**src/rtl/loader_defs.sv**
```systemverilog
// Shared definitions for the RAM preload/dump engine: state encoding,
// operation modes and default geometry.
package loader_defs;

    localparam int DEF_ADDR_WIDTH = 9;
    localparam int DEF_BYTE_W     = 8;
    localparam int DEF_WORD_BYTES = 4;

    localparam logic MODE_LOAD = 1'b0;
    localparam logic MODE_DUMP = 1'b1;

    typedef enum logic [2:0] {
        ST_IDLE     = 3'd0,
        ST_LOAD     = 3'd1,
        ST_RD_ISSUE = 3'd2,
        ST_RD_CAPT  = 3'd3,
        ST_OUT      = 3'd4,
        ST_DONE     = 3'd5
    } state_t;

endpackage

```
**src/rtl/word_packer.sv**
```systemverilog
// Byte-to-word shift register for the dump path: the first byte shifted in
// ends up in the most significant byte once WORD_BYTES bytes are gathered.
module word_packer #(
    parameter int BYTE_W     = 8,
    parameter int WORD_BYTES = 4,
    parameter int CNT_W      = $clog2(WORD_BYTES + 1)
) (
    input  logic                         clk,
    input  logic                         rst_n,
    input  logic                         clr,
    input  logic                         shift_en,
    input  logic [BYTE_W-1:0]            byte_in,
    output logic [BYTE_W*WORD_BYTES-1:0] word,
    output logic [CNT_W-1:0]             count,
    output logic                         full
);

    logic [BYTE_W-1:0] byte_reg [WORD_BYTES];
    logic [CNT_W-1:0]  cnt_reg;

    always_ff @(posedge clk or negedge rst_n) begin
        if (!rst_n) begin
            for (int i = 0; i < WORD_BYTES; i++) begin
                byte_reg[i] <= '0;
            end
        end else if (shift_en) begin
            byte_reg[0] <= byte_in;
            for (int i = 1; i < WORD_BYTES; i++) begin
                byte_reg[i] <= byte_reg[i-1];
            end
        end
    end

    always_ff @(posedge clk or negedge rst_n) begin
        if (!rst_n) begin
            cnt_reg <= '0;
        end else if (clr) begin
            cnt_reg <= '0;
        end else if (shift_en) begin
            cnt_reg <= cnt_reg + CNT_W'(1);
        end
    end

    genvar gi;
    generate
        for (gi = 0; gi < WORD_BYTES; gi++) begin : g_word
            assign word[gi*BYTE_W +: BYTE_W] = byte_reg[gi];
        end
    endgenerate

    assign count = cnt_reg;
    assign full  = (cnt_reg == CNT_W'(WORD_BYTES));

endmodule

```
**src/rtl/ram_loader.sv**
```systemverilog
// RAM preload (byte stream -> RAM) and dump (RAM -> big-endian words) engine.
// Keeps the CPU held in reset until a load has completed.
module ram_loader
    import loader_defs::*;
#(
    parameter int ADDR_WIDTH = DEF_ADDR_WIDTH,
    parameter int BYTE_W     = DEF_BYTE_W,
    parameter int WORD_BYTES = DEF_WORD_BYTES,
    parameter int BASE_ADDR  = 0
) (
    input  logic                         main_clk,
    input  logic                         reset,
    input  logic                         start,
    input  logic                         mode,
    input  logic [ADDR_WIDTH:0]          length,
    input  logic                         in_valid,
    output logic                         in_ready,
    input  logic [BYTE_W-1:0]            in_data,
    output logic                         mem_we,
    output logic                         mem_re,
    output logic [ADDR_WIDTH-1:0]        mem_addr,
    output logic [BYTE_W-1:0]            mem_wdata,
    input  logic [BYTE_W-1:0]            mem_rdata,
    output logic                         out_valid,
    input  logic                         out_ready,
    output logic [BYTE_W*WORD_BYTES-1:0] out_data,
    output logic [ADDR_WIDTH-1:0]        out_addr,
    output logic                         busy,
    output logic                         done,
    output logic                         cpu_hold,
    output logic [BYTE_W-1:0]            checksum,
    output logic                         len_err
);

    localparam int DEPTH    = 2 ** ADDR_WIDTH;
    localparam int LEN_W    = ADDR_WIDTH + 1;
    localparam int WORD_W   = BYTE_W * WORD_BYTES;
    localparam int PK_CNT_W = $clog2(WORD_BYTES + 1);

    localparam logic [LEN_W-1:0]      DEPTH_L = LEN_W'(DEPTH);
    localparam logic [ADDR_WIDTH-1:0] BASE_L  = ADDR_WIDTH'(BASE_ADDR % DEPTH);

    state_t            state_reg, state_next;
    logic              mode_reg;
    logic [LEN_W-1:0]  len_reg;
    logic [LEN_W-1:0]  cnt_reg;
    logic [BYTE_W-1:0] checksum_reg;
    logic              len_err_reg;
    logic              cpu_hold_reg;
    logic              hold_prev_reg;

    logic [LEN_W-1:0]      eff_len;
    logic [LEN_W-1:0]      dump_len;
    logic [ADDR_WIDTH-1:0] cur_addr;
    logic                  start_take;

    logic                pk_clr;
    logic                pk_shift;
    logic [WORD_W-1:0]   pk_word;
    logic [PK_CNT_W-1:0] pk_count;
    logic                pk_full;

    // Oversized requests are clamped; a dump only moves whole words.
    assign eff_len    = (length > DEPTH_L) ? DEPTH_L : length;
    assign dump_len   = LEN_W'((32'(eff_len) / WORD_BYTES) * WORD_BYTES);
    assign cur_addr   = BASE_L + cnt_reg[ADDR_WIDTH-1:0];
    assign start_take = (state_reg == ST_IDLE) && start;

    word_packer #(
        .BYTE_W    (BYTE_W),
        .WORD_BYTES(WORD_BYTES),
        .CNT_W     (PK_CNT_W)
    ) u_packer (
        .clk     (main_clk),
        .rst_n   (reset),
        .clr     (pk_clr),
        .shift_en(pk_shift),
        .byte_in (mem_rdata),
        .word    (pk_word),
        .count   (pk_count),
        .full    (pk_full)
    );

    always_ff @(posedge main_clk or negedge reset) begin
        if (!reset) begin
            state_reg <= ST_IDLE;
        end else begin
            state_reg <= state_next;
        end
    end

    always_comb begin
        state_next = state_reg;
        in_ready   = 1'b0;
        mem_we     = 1'b0;
        mem_re     = 1'b0;
        mem_addr   = '0;
        mem_wdata  = '0;
        out_valid  = 1'b0;
        out_data   = '0;
        out_addr   = '0;
        done       = 1'b0;
        pk_clr     = 1'b0;
        pk_shift   = 1'b0;
        case (state_reg)
            ST_IDLE: begin
                if (start) begin
                    pk_clr = 1'b1;
                    if (mode == MODE_DUMP) begin
                        state_next = (dump_len == '0) ? ST_DONE : ST_RD_ISSUE;
                    end else begin
                        state_next = (eff_len == '0) ? ST_DONE : ST_LOAD;
                    end
                end
            end
            ST_LOAD: begin
                in_ready = 1'b1;
                if (in_valid) begin
                    mem_we    = 1'b1;
                    mem_addr  = cur_addr;
                    mem_wdata = in_data;
                    if ((cnt_reg + LEN_W'(1)) == len_reg) begin
                        state_next = ST_DONE;
                    end
                end
            end
            ST_RD_ISSUE: begin
                mem_re     = 1'b1;
                mem_addr   = cur_addr;
                state_next = ST_RD_CAPT;
            end
            ST_RD_CAPT: begin
                pk_shift   = 1'b1;
                state_next = (pk_count == PK_CNT_W'(WORD_BYTES - 1)) ? ST_OUT : ST_RD_ISSUE;
            end
            ST_OUT: begin
                // cnt_reg already points past the word, so step back to its first byte
                out_valid = pk_full;
                out_data  = pk_word;
                out_addr  = cur_addr - ADDR_WIDTH'(WORD_BYTES);
                if (out_ready) begin
                    pk_clr     = 1'b1;
                    state_next = (cnt_reg == len_reg) ? ST_DONE : ST_RD_ISSUE;
                end
            end
            ST_DONE: begin
                done       = 1'b1;
                state_next = ST_IDLE;
            end
            default: begin
                state_next = ST_IDLE;
            end
        endcase
    end

    always_ff @(posedge main_clk or negedge reset) begin
        if (!reset) begin
            mode_reg      <= MODE_LOAD;
            len_reg       <= '0;
            cnt_reg       <= '0;
            checksum_reg  <= '0;
            len_err_reg   <= 1'b0;
            cpu_hold_reg  <= 1'b1;
            hold_prev_reg <= 1'b1;
        end else begin
            if (start_take) begin
                mode_reg      <= mode;
                len_reg       <= (mode == MODE_DUMP) ? dump_len : eff_len;
                cnt_reg       <= '0;
                checksum_reg  <= '0;
                len_err_reg   <= (length > DEPTH_L);
                cpu_hold_reg  <= 1'b1;
                hold_prev_reg <= cpu_hold_reg;
            end
            if (mem_we) begin
                cnt_reg      <= cnt_reg + LEN_W'(1);
                checksum_reg <= checksum_reg + in_data;
            end
            if (pk_shift) begin
                cnt_reg      <= cnt_reg + LEN_W'(1);
                checksum_reg <= checksum_reg + mem_rdata;
            end
            // A dump leaves the hold exactly as it was before its start
            if (state_reg == ST_DONE) begin
                cpu_hold_reg <= (mode_reg == MODE_LOAD) ? 1'b0 : hold_prev_reg;
            end
        end
    end

    assign busy     = (state_reg != ST_IDLE);
    assign cpu_hold = cpu_hold_reg;
    assign checksum = checksum_reg;
    assign len_err  = len_err_reg;

endmodule
```
**config.mk**
```make
export PLATFORM = ihp-sg13g2
export DESIGN_NAME = ram_loader
export DESIGN_NICKNAME = d
export VERILOG_FILES = /design/src/rtl/loader_defs.sv /design/src/rtl/word_packer.sv /design/src/rtl/ram_loader.sv
export SDC_FILE = /design/constraint.sdc
export NUM_CORES = 1
export LEC_CHECK = 0
export CAP_MARGIN = 10
export CORE_ASPECT_RATIO = 1.5
export CORE_MARGIN = 22
export CORE_UTILIZATION = 40
export CTS_BUF_LIST = sg13g2_buf_16
export CTS_CLUSTER_DIAMETER = 200
export DETAILED_ROUTE_END_ITERATION = 16
export DONT_BUFFER_PORTS = 1
export SETUP_SLACK_MARGIN = 0.15
export SLEW_MARGIN = 30
export SYNTH_ARGS = -nofsm -noshare
export SYNTH_HDL_FRONTEND = slang
export SYNTH_HIERARCHICAL = 1
export SYNTH_SLANG_ARGS = --single-unit
```
**constraint.sdc**
```tcl
create_clock -name main_clk -period 2.39 [get_ports main_clk]
set_input_delay 0.1195 -clock main_clk [delete_from_list [all_inputs] [get_ports main_clk]]
set_output_delay 0.1195 -clock main_clk [all_outputs]
set_load 0.03 [all_outputs]
```
; ---- After elaboration in Yosys (flattened, before gate mapping)
; Index checks and enable logic that the tools add are counted.
[word_totals]
input_bits = 32
ff_bits = 70
[classes]
magnitude_cmp = 1
n_mux = 39
n_reduce_logical = 9
addsub = 5
eq_ne = 13
[op_table]
columns = cell, n
row1 = 10-bit two-way mux, 4
row2 = 8-bit two-way mux, 5
row3 = 3-bit two-way mux, 11
row4 = 32-bit two-way mux, 1
row5 = 10-bit equality test, 2
row6 = 10-bit logical NOT, 2
row7 = 9-bit two-way mux, 2
row8 = 9-bit one-hot mux with 2 select lines, 1
row9 = 8-bit adder, 2
row10 = 3-bit one-hot mux with 5 select lines, 1
row11 = 1-bit two-way mux, 12
row12 = 10-bit by 1-bit adder with 10-bit output (second input constant), 1
row13 = 10-bit > comparator (second input constant), 1
row14 = 3-bit by 2-bit equality test with 1-bit output (second input constant), 3
row15 = 3-bit equality test (second input constant), 3
row16 = 9-bit by 3-bit subtractor with 9-bit output (second input constant), 1
row17 = 2-bit != test (second input constant), 4
row18 = 3-bit nonzero test, 2
row19 = 4-bit AND reduction, 1
row20 = 2-bit nonzero test, 2
row21 = 3-bit by 1-bit adder with 3-bit output (second input constant), 1
row22 = 3-bit by 1-bit equality test with 1-bit output (second input constant), 1
row23 = 3-bit logical NOT, 1
row24 = 2-bit two-way mux, 1
row25 = other kinds (2), 2

; ---- Longest topological paths before layout
; Gate-level depths: netlist of the first run.
[depth]
word_depth = 7
mapped_depth = 11
depth_no_buf = 9

; ---- Cells and area by module
; The synthesis of the first run kept the hierarchy.
[by_module_without_submodules]
columns = module, instances, seq_area_each_um2, area_each_um2, cells_per_inst
row1 = ram_loader, 1, 1714.6, 5713.0, 447
row2 = word_packer, 1, 1714.6, 2511.1, 81

; ---- Worst setup path before layout of the first run
; Ideal clock, no wire load.
[synth_path]
kind = reg-to-reg
startpoint = register state_reg[2]
endpoint = register checksum_reg[0], in the netlist checksum[0]
path_buffers = 2
setup_ns = 0.128
synth_period_minus_slack_ns = 1.474
arrival_ns = 1.347
path_stages_with_launch = 11
path_slack_ns = 0.916
cell_sequence = dfrbpq_1 -> buf_2 -> inv_1 -> nand2_1 -> nor2_1 -> nand2_1 -> inv_1 -> buf_2 -> and2_1 -> a21oi_1 -> o21ai_1
[synth_between]
elab_chain_cells = 4
[synth_lines]
columns = item, line
row1 = "start, declared", ram_loader.sv:43  ; state_t state_reg, state_next;
row2 = "start signal, assigned", ram_loader.sv:88  ; state_reg <= state_next;
row3 = 3-bit by 1-bit equality test with 1-bit output (*), ram_loader.sv:105  ; case (state_reg)
row4 = 1-bit two-way mux (*), ram_loader.sv:105
row5 = named net mem_we, ram_loader.sv:19  ; output logic mem_we,
row6 = 8-bit two-way mux, ram_loader.sv:175  ; if (mem_we) begin
row7 = 8-bit two-way mux, ram_loader.sv:179  ; if (pk_shift) begin
row8 = "end signal, assigned", ram_loader.sv:177  ; checksum_reg <= checksum_reg + in_data;
row9 = "end signal, assigned", ram_loader.sv:181  ; checksum_reg <= checksum_reg + mem_rdata;
row10 = "end, declared", ram_loader.sv:47  ; logic [BYTE_W-1:0] checksum_reg;
; Mark *: on every way through the listed nets, which the timed path passes. The rest lies on a longest branch.
; A chain may end at the register's enable or synchronous reset.

; ---- Worst setup path in the final report of the first run
[layout_path]
startpoint = register state_reg[2]
endpoint = output mem_wdata[0]
[layout_between]
elab_chain_cells = 2
[layout_lines]
columns = item, line
row1 = 3-bit by 1-bit equality test with 1-bit output, ram_loader.sv:105
row2 = 8-bit two-way mux, ram_loader.sv:105
row3 = "end, declared", ram_loader.sv:22  ; output logic [BYTE_W-1:0] mem_wdata,
; No other way between the ends.

==> results of run 1 <==
## final cells by class
class                           instances  area [µm²]
Inverter                               26         142
Multi-Input combinational cell        391        4070
Fill cell                            1221       11400
Clock inverter                         10        54.4
Timing Repair Buffer                   41         367
Sequential cell                        70        3430
Clock buffer                           17         771
## layer usage
| metal | GRT usage | routed length, µm | vias to the layer above |
|---|---|---|---|
| Metal5 | 0 | 0 | - |
| Metal4 | 0.000259 | 323 | 0 |
| Metal1 | - | - | 1861 |
| Metal3 | 0.0950 | 7050 | 66 |
| Metal2 | 0.170 | 9140 | 1689 |
## how the worst max path moves through the flow
stage | start | endpoint | depth (start not counted)
after floorplan | state_reg[2]$_DFFE_PN0P_ | checksum[0]$_DFFE_PN0P_ | 10
after detailed placement | state_reg[2]$_DFFE_PN0P_ | mem_wdata[0] | 8
final | state_reg[2]$_DFFE_PN0P_ | mem_wdata[0] | 8
after global routing | state_reg[2]$_DFFE_PN0P_ | mem_wdata[0] | 8
after CTS | state_reg[2]$_DFFE_PN0P_ | mem_wdata[0] | 8
after global placement | state_reg[2]$_DFFE_PN0P_ | mem_wdata[0] | 8
## power groups by stage
stage	combinational, mW	sequential (mW)	clock (mW)
after floorplan	1.67	2.56	0
after global placement	1.72	2.71	0
after detailed placement	1.76	2.72	0
after CTS	1.77	2.72	1.48
after global routing	1.95	2.77	1.53
final	1.77	2.71	1.46
## synth_stat cells, types with 3 or more instances
cell type,instances
dfrbpq_1,70
or2_1,5
nand2b_1,14
and2_2,4
and2_1,56
nand2_1,45
inv_1,26
nand3b_1,7
xnor2_1,27
nand3_1,9
nor4_1,4
o21ai_1,53
buf_8,12
mux2_1,34
nor3_1,10
xor2_1,13
buf_1,21
nor2b_1,9
a21oi_1,27
nor2_1,40
a22oi_1,14
buf_2,6
nand4_1,3
a21o_1,8
## kinds of logic (layout without fill, tap and decap cells)
| kind of cell | after synthesis | count (layout) | synth area share |
|---|---|---|---|
| multiplexers | 36 | 36 | 0.0799 |
| buffers and inverters | 67 | 94 | 0.0878 |
| AND/OR/NAND/NOR | 211 | 211 | 0.222 |
| flip-flops | 70 | 70 | 0.417 |
| AO/OA/AOI/OAI | 104 | 104 | 0.123 |
| XOR/XNOR | 40 | 40 | 0.0706 |
## metrics by stage
step | std cells | hold slack [ps]
2_1_floorplan | 528 | 217
3_3_place_gp | 521 | 232
3_5_place_dp | 521 | 229
4_1_cts | 549 | 3.79
5_1_grt | 555 | 1.20
6_report | 555 | 11.1
## layout by cell type (no fill, tap or decap)
| cell type | synthesis | layout |
|---|---|---|
| a21o_1 | 8 | 8 |
| and4_1 | 2 | 2 |
| nor2b_1 | 9 | 9 |
| o21ai_1 | 53 | 53 |
| xnor2_1 | 27 | 27 |
| nand2b_1 | 14 | 14 |
| mux2_2 | 2 | 2 |
| a221oi_1 | 2 | 2 |
| and2_2 | 4 | 4 |
| nor2_1 | 40 | 40 |
| and3_1 | 2 | 2 |
| nand4_1 | 3 | 3 |
| buf_16 | 2 | 17 |
| a21oi_1 | 27 | 27 |
| dlygate4sd3_1 | 0 | 7 |
| nand3_1 | 9 | 9 |
| nand3b_1 | 7 | 7 |
| nor3_1 | 10 | 10 |
| and2_1 | 56 | 56 |
| nor2b_2 | 1 | 1 |
| xor2_1 | 13 | 13 |
| nor4_1 | 4 | 4 |
| inv_1 | 26 | 36 |
| mux2_1 | 34 | 34 |
| buf_1 | 21 | 31 |
| a22oi_1 | 14 | 14 |
| buf_2 | 6 | 3 |
| dfrbpq_1 | 70 | 70 |
| or2_1 | 5 | 5 |
| nand2_1 | 45 | 45 |
## what timing repair did
action | 4_1_cts | 5_1_grt
hold buffers | 1 | 6
endpoints found under the hold margin | 1 | 6
gates resized for setup | 0 | 0
==> flow_metrics.env, run 1 <==
export IMPL_status="finished with violations"
export IMPL_failed_checks="max-fanout violations"
export IMPL_drive_gt1_frac=0.0486
export IMPL_syn_inst=528
export IMPL_hp_class="in2async"
export IMPL_io_pins=106
export IMPL_placedInstanceArea_um2=7900
export IMPL_nWellTaps=0
export IMPL_worstMarginPinSlew_ps=418
export IMPL_path_cells="inv_1 > nand2_1 > nor2_1 > nand2_1 > inv_1 > buf_1 > and2_1 > buf_1"
export IMPL_total_power_mw=5.94
export IMPL_fin_nets=579
export IMPL_gp_congestion=0.541
export IMPL_slew_viol_final=0
export IMPL_globalRouteOverflowTotal=0
export IMPL_start_util=0.406
export IMPL_synthTopCellsByArea="dfrbpq_1 42%, mux2_1 7.5%, and2_1 6.2%"
export IMPL_synth_cell_types=30
export IMPL_pwr_density_cell_nw_per_um2=672
export IMPL_die_y_um=220
export IMPL_dr_pass1_iters=4
export IMPL_avgSynthCellArea_um2=15.6
export IMPL_synth_top_cell_area_share=0.417
export IMPL_area_growth_pct=7.43
export IMPL_grt_use_total=0.0640
export IMPL_grt_pass1_vias=3596
export IMPL_largest_reg_flops=32
export IMPL_yosysSeqAreaShare=0.417
export IMPL_postRouteAntennaNets=0
export IMPL_root_buffer="buf_16"
export IMPL_tritoncts="done"
export IMPL_numCtsBuffers=17
export IMPL_period_minus_slack_ps=1910
export IMPL_crit_type="reg2out"
export IMPL_clk_path_buf_depth=2
export IMPL_die_area_um2=35400
export IMPL_synth_ff_type="dfrbpq_1"
export IMPL_final_hold_viol_count=0
export IMPL_r2r_start="state_reg[2]$_DFFE_PN0P_"
export IMPL_core_region_area_um2=20300
export IMPL_hpwlAfterDp_um=12700
export IMPL_cp_end_kind="output port"
export IMPL_cp_top_family="simple AND/OR/NAND/NOR gates"
export IMPL_r2r_end="checksum[0]$_DFFE_PN0P_"
export IMPL_first_iter_violations=238
export IMPL_worst_slack_ps=482
export IMPL_max_cap_violations=0
export IMPL_antenna_found_initial=0
export IMPL_final_cell_area_um2=8840
export IMPL_p_leak_nw=769
export IMPL_clock_latency_ps=220
export IMPL_syn_nets=560
export IMPL_crit_fanout=8
export IMPL_ys_seq_elements=70
export IMPL_crit_required_ps=2270
export IMPL_grt_pass1_wl_um=25100
export IMPL_wirelength_um=16500
export IMPL_cts_setup_buffers=0
export IMPL_die_x_um=161
export IMPL_synthesis_area_um2=8220
export IMPL_cp_slowest_cell="nor2_1"
export IMPL_drt_wirelength_per_cell_um=29.7
export IMPL_fin_util=0.436
export IMPL_cts_sinks=70
export IMPL_p_seq_frac=0.456
export IMPL_r2r_cells=9
export IMPL_place_ws_ps=672
export IMPL_clock_fmax_mhz=524
export IMPL_drc=0
export IMPL_route_vias_total=3616
export IMPL_cts_htree_levels=4
export IMPL_drv_fanout=1
export IMPL_worst_path_buf_inv=4
export IMPL_setup_viol=0
export IMPL_rsz0062_at_grt="false"
export IMPL_portBuffers=0
export IMPL_avgViaCountPerCell=6.52
export IMPL_switching_share=0.293
export IMPL_grt_max_degree=71
export IMPL_antenna_cells=0
export IMPL_slew_headroom=0.833
export IMPL_yosysWarnings=4
export IMPL_critPathLaunchType="flop"
export IMPL_num_rows=46
export IMPL_pwr_share_comb=0.299
export IMPL_p_clk_frac=0.245
export IMPL_path_clk_slew_ps=20
export IMPL_yosys_area_top_type="dfrbpq_1"
export IMPL_fin_crit_sh=0.798
export IMPL_critPathMaxStageDelay_ps=290
export IMPL_r2r_slack_ps=730
export IMPL_power_internal_mw=4.20
export IMPL_worstPathArrival_ps=1790
export IMPL_tns_ps=0
export IMPL_finClkSkew_ps=12.3
export IMPL_switchingPower_mw=1.74
export IMPL_irDropWorstVdd_mv=7.12
Note: power is estimated with default switching activity, not from simulation.
==> run 2: changes to the inputs <==
==> constraint.sdc (replaced) <==
create_clock -name main_clk -period 1.8 [get_ports main_clk]
set_input_delay 0.09 -clock main_clk [delete_from_list [all_inputs] [get_ports main_clk]]
set_output_delay 0.09 -clock main_clk [all_outputs]
set_load 0.03 [all_outputs]
==> run 2 against run 1 <==
Effect of this change: worst hold slack got worse by 25 ps; highest routed layer unchanged; the run ends with negative hold slack, max-fanout violations unresolved; clock-buffer cell count did not move; die area did not move; clock skew fell by 7.5 ps; global-route usage rose by 0.24 points; sequential power rose by 31%; non-clock buffer count rose by 22; setup slack got worse by 200 ps; critical path type unchanged.
==> flow_metrics.env, run 2 (synthesis results as in run 1) <==
export IMPL_finClkSkew_ps=4.84
export IMPL_r2r_cells=8
export IMPL_fillerInstances=1197
export IMPL_rsz0062_at_grt="true"
export IMPL_crit_path_frequent_cell="buf_1"
export IMPL_dp_cells=528
export IMPL_cp_slowest_cell="dfrbpq_1"
export IMPL_r2r_start="cnt_reg[2]$_DFFE_PN0P_"
export IMPL_failed_checks="negative hold slack, max-fanout violations"
export IMPL_first_iter_violations=221
export IMPL_postRouteAntennaNets=0
export IMPL_final_common_cell="dfrbpq_1"
export IMPL_path_cells="inv_1 > nand2_1 > nor2_1 > nand2_2 > inv_2 > buf_1 > and2_1 > buf_1"
export IMPL_period_minus_slack_ps=1520
export IMPL_start_util=0.406
export IMPL_path_clk_slew_ps=30
export IMPL_gp_congestion=0.545
export IMPL_portBuffers=0
export IMPL_wirelength_um=16800
export IMPL_use_metal4=0
export IMPL_cts_htree_levels=4
export IMPL_crit_required_ps=1710
export IMPL_largest_reg_flops=32
export IMPL_status="finished with violations"
export IMPL_antenna_found_initial=0
export IMPL_die_y_um=220
export IMPL_grt_use_total=0.0664
export IMPL_grt_use_metal3=0.0945
export IMPL_cp_end_kind="output port"
export IMPL_slew_viol_final=0
export IMPL_fin_nets=601
export IMPL_clk_path_buf_depth=2
export IMPL_num_rows=46
export IMPL_worstPathArrival_ps=1430
export IMPL_stdcell_count=577
export IMPL_max_cap_violations=0
export IMPL_clock_latency_ps=210
export IMPL_slew_headroom=0.865
export IMPL_grt_pass1_wl_um=26100
export IMPL_irDropWorstVdd_mv=15.1
export IMPL_worst_path_buf_inv=4
export IMPL_nWellTaps=0
export IMPL_final_hold_viol_count=3
export IMPL_most_common_layout_cells="69 x dfrbpq_1, 53 x and2_1, 53 x o21ai_1, 44 x nand2_1"
export IMPL_route_vias_total=3639
export IMPL_root_buffer="buf_16"
export IMPL_tritoncts="done"
export IMPL_whs_ps=-13.9
export IMPL_hpwlAfterDp_um=13100
export IMPL_dr_pass1_iters=4
export IMPL_grt_pass1_vias=3689
export IMPL_busiest_layer="Metal2"
export IMPL_die_area_um2=35400
export IMPL_crit_fanout=8
export IMPL_pwr_density_cell_nw_per_um2=874
export IMPL_critPathMaxStageDelay_ps=220
export IMPL_r2r_slack_ps=290
export IMPL_area_growth_pct=11.7
export IMPL_clock_fmax_mhz=660
export IMPL_drive_gt1_frac=0.0728
export IMPL_drv_fanout=1
export IMPL_cts_sinks=70
export IMPL_drt_wirelength_per_cell_um=29.2
export IMPL_io_pins=106
export IMPL_tns_ps=0
export IMPL_crit_type="reg2out"
export IMPL_globalRouteOverflowTotal=0
export IMPL_r2r_end="state_reg[2]$_DFFE_PN0P_"
export IMPL_numCtsBuffers=17
export IMPL_avgViaCountPerCell=6.31
export IMPL_setup_viol=0
export IMPL_grt_max_degree=71
export IMPL_cp_top_family="buffers and inverters"
export IMPL_antenna_cells=0
export IMPL_fin_crit_sh=0.842
export IMPL_p_leak_nw=757
export IMPL_die_x_um=161
export IMPL_core_region_area_um2=20300
export IMPL_hp_class="in2async"
export IMPL_worstMarginPinSlew_ps=338
export IMPL_drc=0
export IMPL_critPathLaunchType="flop"
export IMPL_grt_use_metal2=0.182
run 2: cell types whose count changed in the layout (fill, tap and decap cells not counted), moves of 2 or more:
cell	before	now
nor2_2	0	2
and2_1	56	53
buf_1	31	38
inv_1	36	34
buf_8	0	3
inv_2	0	2
nor2_1	40	38
dlygate4sd3_1	7	19
and2_2	4	7
run 2: through the flow:
| step | worst slack [ps] | cell area [µm²] | utilization | power, mW |
|---|---|---|---|---|
| 6_report | 284 | 9190 | 0.453 | 8.03 |
| 5_1_grt | 111 | 9190 | 0.453 | 8.45 |
| 4_1_cts | 127 | 9110 | 0.449 | 8.05 |
| 3_5_place_dp | 274 | 8000 | 0.394 | 6.07 |
| 3_3_place_gp | 264 | 8000 | 0.394 | 5.98 |
| 2_1_floorplan | 326 | 8220 | - | 5.62 |
run 2: timing repair:
item / in CTS / in global routing
pin swaps: 0 / 2
gates resized for setup: 2 / 10
hold endpoints to repair: 16 / 2
setup buffers: 0 / 3
hold buffers: 17 / 2
endpoints found under the setup margin: 8 / 26
run 2: metal layers:
metal	wire length, µm	share of wire
Metal2	9290	0.55
Metal3	7000	0.42
Metal4	534	0.032
Metal5	0	0
run 2: how the worst max path moves through the flow:
stage	cells past startpoint	slack (ps)	end	start
final	8	280	mem_wdata[0]	state_reg[2]$_DFFE_PN0P_
after global placement	8	260	state_reg[2]$_DFFE_PN0P_	cnt_reg[3]$_DFFE_PN0P_
after floorplan	10	330	checksum[0]$_DFFE_PN0P_	state_reg[2]$_DFFE_PN0P_
after CTS	8	130	mem_wdata[0]	state_reg[2]$_DFFE_PN0P_
after detailed placement	9	270	checksum[0]$_DFFE_PN0P_	state_reg[2]$_DFFE_PN0P_
after global routing	8	110	mem_wdata[0]	state_reg[2]$_DFFE_PN0P_
run 2: power breakdown:
part	internal (mW)	switching, mW
Sequential	3.11	0.447
Combinational	1.20	1.33
Clock	1.38	0.561
run 2: layout make-up:
class	instances	area [µm²]	share of cell area
multi-input combinational	391	4100	0.446
sequential	70	3430	0.373
clock buffer	17	771	0.0839
timing repair buffer	63	684	0.0744
inverter	26	145	0.0158
clock inverter	10	54.4	0.00592
==> run 3: changes to the inputs <==
==> constraint.sdc (replaced) <==
create_clock -name main_clk -period 1.35 [get_ports main_clk]
set_input_delay 0.0675 -clock main_clk [delete_from_list [all_inputs] [get_ports main_clk]]
set_output_delay 0.0675 -clock main_clk [all_outputs]
set_load 0.03 [all_outputs]
==> run 3 against run 2 <==
Effect of this change: register-to-register slack worse by 290 ps; critical path depth is 1 higher; clock skew is 1.0 ps higher; clock power is 36% higher; sequential share of layout area is 6.2 points lower; the flow finishes with violations (negative hold slack, max-fanout violations, negative setup slack); power is 50% higher; die area stayed put; routed wire length is 18% higher; critical path type is now reg2reg.
==> flow_metrics.env, run 3 (synthesis results as in run 1) <==
export IMPL_hp_class="in2async"
export IMPL_drt_wirelength_per_cell_um=29.0
export IMPL_cts_sinks=70
export IMPL_rsz0062_at_grt="true"
export IMPL_final_common_cell="buf_1"
export IMPL_wl_metal2_um=11000
export IMPL_wl_metal3_um=7900
export IMPL_r2r_slack_ps=-3
export IMPL_p_leak_nw=688
export IMPL_antenna_cells=0
export IMPL_numCtsBuffers=17
export IMPL_clock_latency_ps=210
export IMPL_globalRouteOverflowTotal=0
export IMPL_pwr_density_cell_nw_per_um2=1080
export IMPL_busiest_layer="Metal2"
export IMPL_path_clk_slew_ps=20
export IMPL_drive_gt1_frac=0.274
export IMPL_slew_headroom=0.890
export IMPL_drc=0
export IMPL_whs_ps=-25.6
export IMPL_tritoncts="done"
export IMPL_cts_htree_levels=4
export IMPL_start_util=0.406
export IMPL_period_minus_slack_ps=1350
export IMPL_max_cap_violations=0
export IMPL_grt_use_metal2=0.195
export IMPL_postRouteAntennaNets=0
export IMPL_r2r_cells=9
export IMPL_setup_viol=1
export IMPL_root_buffer="buf_16"
export IMPL_die_area_um2=35400
export IMPL_gp_congestion=0.540
export IMPL_final_hold_viol_count=55
export IMPL_first_iter_violations=276
export IMPL_r2r_end="state_reg[2]$_DFFE_PN0P_"
export IMPL_portBuffers=0
export IMPL_stdcell_count=685
export IMPL_dr_pass1_iters=4
export IMPL_clk_path_buf_depth=2
export IMPL_crit_type="reg2reg"
export IMPL_status="finished with violations"
export IMPL_slew_viol_final=0
export IMPL_die_x_um=161
export IMPL_antenna_found_initial=0
export IMPL_grt_max_degree=60
export IMPL_cp_end_kind="flop"
export IMPL_area_growth_pct=34.9
export IMPL_tns_ps=-3.22
export IMPL_grt_use_metal3=0.103
export IMPL_largest_reg_flops=32
export IMPL_worstPathArrival_ps=1440
export IMPL_avgViaCountPerCell=6.30
export IMPL_die_y_um=220
export IMPL_path_cells="buf_8 > nand2b_1 > and2_2 > and4_1 > nand4_1 > buf_2 > o21ai_1 > a22oi_1 > o21ai_1"
export IMPL_fin_util=0.547
export IMPL_worstMarginPinSlew_ps=276
export IMPL_critPathMaxStageDelay_ps=200
export IMPL_nWellTaps=0
export IMPL_num_rows=46
export IMPL_core_region_area_um2=20300
export IMPL_fin_crit_sh=1.00
export IMPL_critPathLaunchType="flop"
export IMPL_finClkSkew_ps=5.85
export IMPL_hpwlAfterDp_um=13000
export IMPL_grt_use_total=0.0719
export IMPL_irDropWorstVdd_mv=9.32
export IMPL_drv_fanout=1
export IMPL_use_metal4=0.000776
export IMPL_io_pins=106
export IMPL_dr_wl_metal4_um=980
export IMPL_wirelength_um=19900
export IMPL_route_vias_total=4317
export IMPL_place_ws_ps=3.51
export IMPL_crit_path_frequent_cell="o21ai_1"
export IMPL_failed_checks="negative hold slack, max-fanout violations, negative setup slack"
export IMPL_cp_slowest_cell="dfrbpq_2"
export IMPL_fin_nets=704
export IMPL_dp_cells=557
export IMPL_placedInstanceArea_um2=8250
export IMPL_crit_fanout=4
export IMPL_grt_pass1_wl_um=28400
export IMPL_final_cell_area_um2=11100
export IMPL_crit_required_ps=1430
export IMPL_r2r_start="cnt_reg[1]$_DFFE_PN0P_"
export IMPL_grt_pass1_vias=3996
export IMPL_clock_fmax_mhz=739
export IMPL_most_common_layout_cells="79 x buf_1, 58 x dfrbpq_1, 56 x and2_2, 53 x o21ai_1"
export IMPL_worst_slack_ps=-3.22
[run 3: final cells by class]
class,instances,area [µm²]
Fill cell,1042,9180
Multi-Input combinational cell,391,4350
Sequential cell,70,3450
Timing Repair Buffer,166,2280
Clock buffer,17,771
Inverter,26,169
Clock inverter,15,81.6
[run 3: report_power, final]
part / total (mW) / switching (mW) / internal, mW
sequential: 4.75 / 0.585 / 4.17
combinational: 4.64 / 2.22 / 2.43
clock: 2.64 / 0.795 / 1.85
total: 12.0 / 3.60 / 8.44
[run 3: metrics by stage]
step | power (mW) | hold WS, ps
after floorplan | 7.59 | 165
after global placement | 8.10 | 177
final | 12.0 | -25.6
after detailed placement | 8.20 | 181
after global routing | 12.6 | 18.0
after CTS | 11.3 | 4.48
[run 3: metal layers]
metal | vias to the layer above | share of wire
Metal5 | - | 0.00096
Metal4 | 4 | 0.049
Metal3 | 177 | 0.40
Metal2 | 2020 | 0.55
Metal1 | 2116 | -
[run 3: what timing repair did]
item | 4_1_cts | 5_1_grt
pin swaps | 18 | 49
setup buffers | 30 | 38
setup endpoints to repair | 93 | 95
hold endpoints to repair | 23 | 0
cloned | 0 | 0
resized for setup | 93 | 112
hold buffers | 28 | 0
[run 3: worst max path at each step]
| stage | slack, ps | depth (start not counted) | startpoint | to |
|---|---|---|---|---|
| 2_1_floorplan | -40 | 11 | cnt_reg[3]$_DFFE_PN0P_ | cnt_reg[8]$_DFFE_PN0P_ |
| 3_3_place_gp | 30 | 8 | cnt_reg[1]$_DFFE_PN0P_ | cnt_reg[8]$_DFFE_PN0P_ |
| 3_5_place_dp | 4 | 8 | cnt_reg[1]$_DFFE_PN0P_ | cnt_reg[8]$_DFFE_PN0P_ |
| 4_1_cts | 80 | 8 | cnt_reg[1]$_DFFE_PN0P_ | cnt_reg[8]$_DFFE_PN0P_ |
| 5_1_grt | -80 | 9 | state_reg[2]$_DFFE_PN0P_ | state_reg[2]$_DFFE_PN0P_ |
| 6_report | -3 | 9 | cnt_reg[1]$_DFFE_PN0P_ | state_reg[2]$_DFFE_PN0P_ |
[run 3: worst max-delay path, delay by kind of cell (launching register included)]
| family | cells | cell delay [ps] |
|---|---|---|
| and+or+nand+nor | 4 | 470 |
| AOI/OAI and AO/OA | 3 | 340 |
| buffers and inverters | 2 | 210 |
| DFF | 1 | 200 |
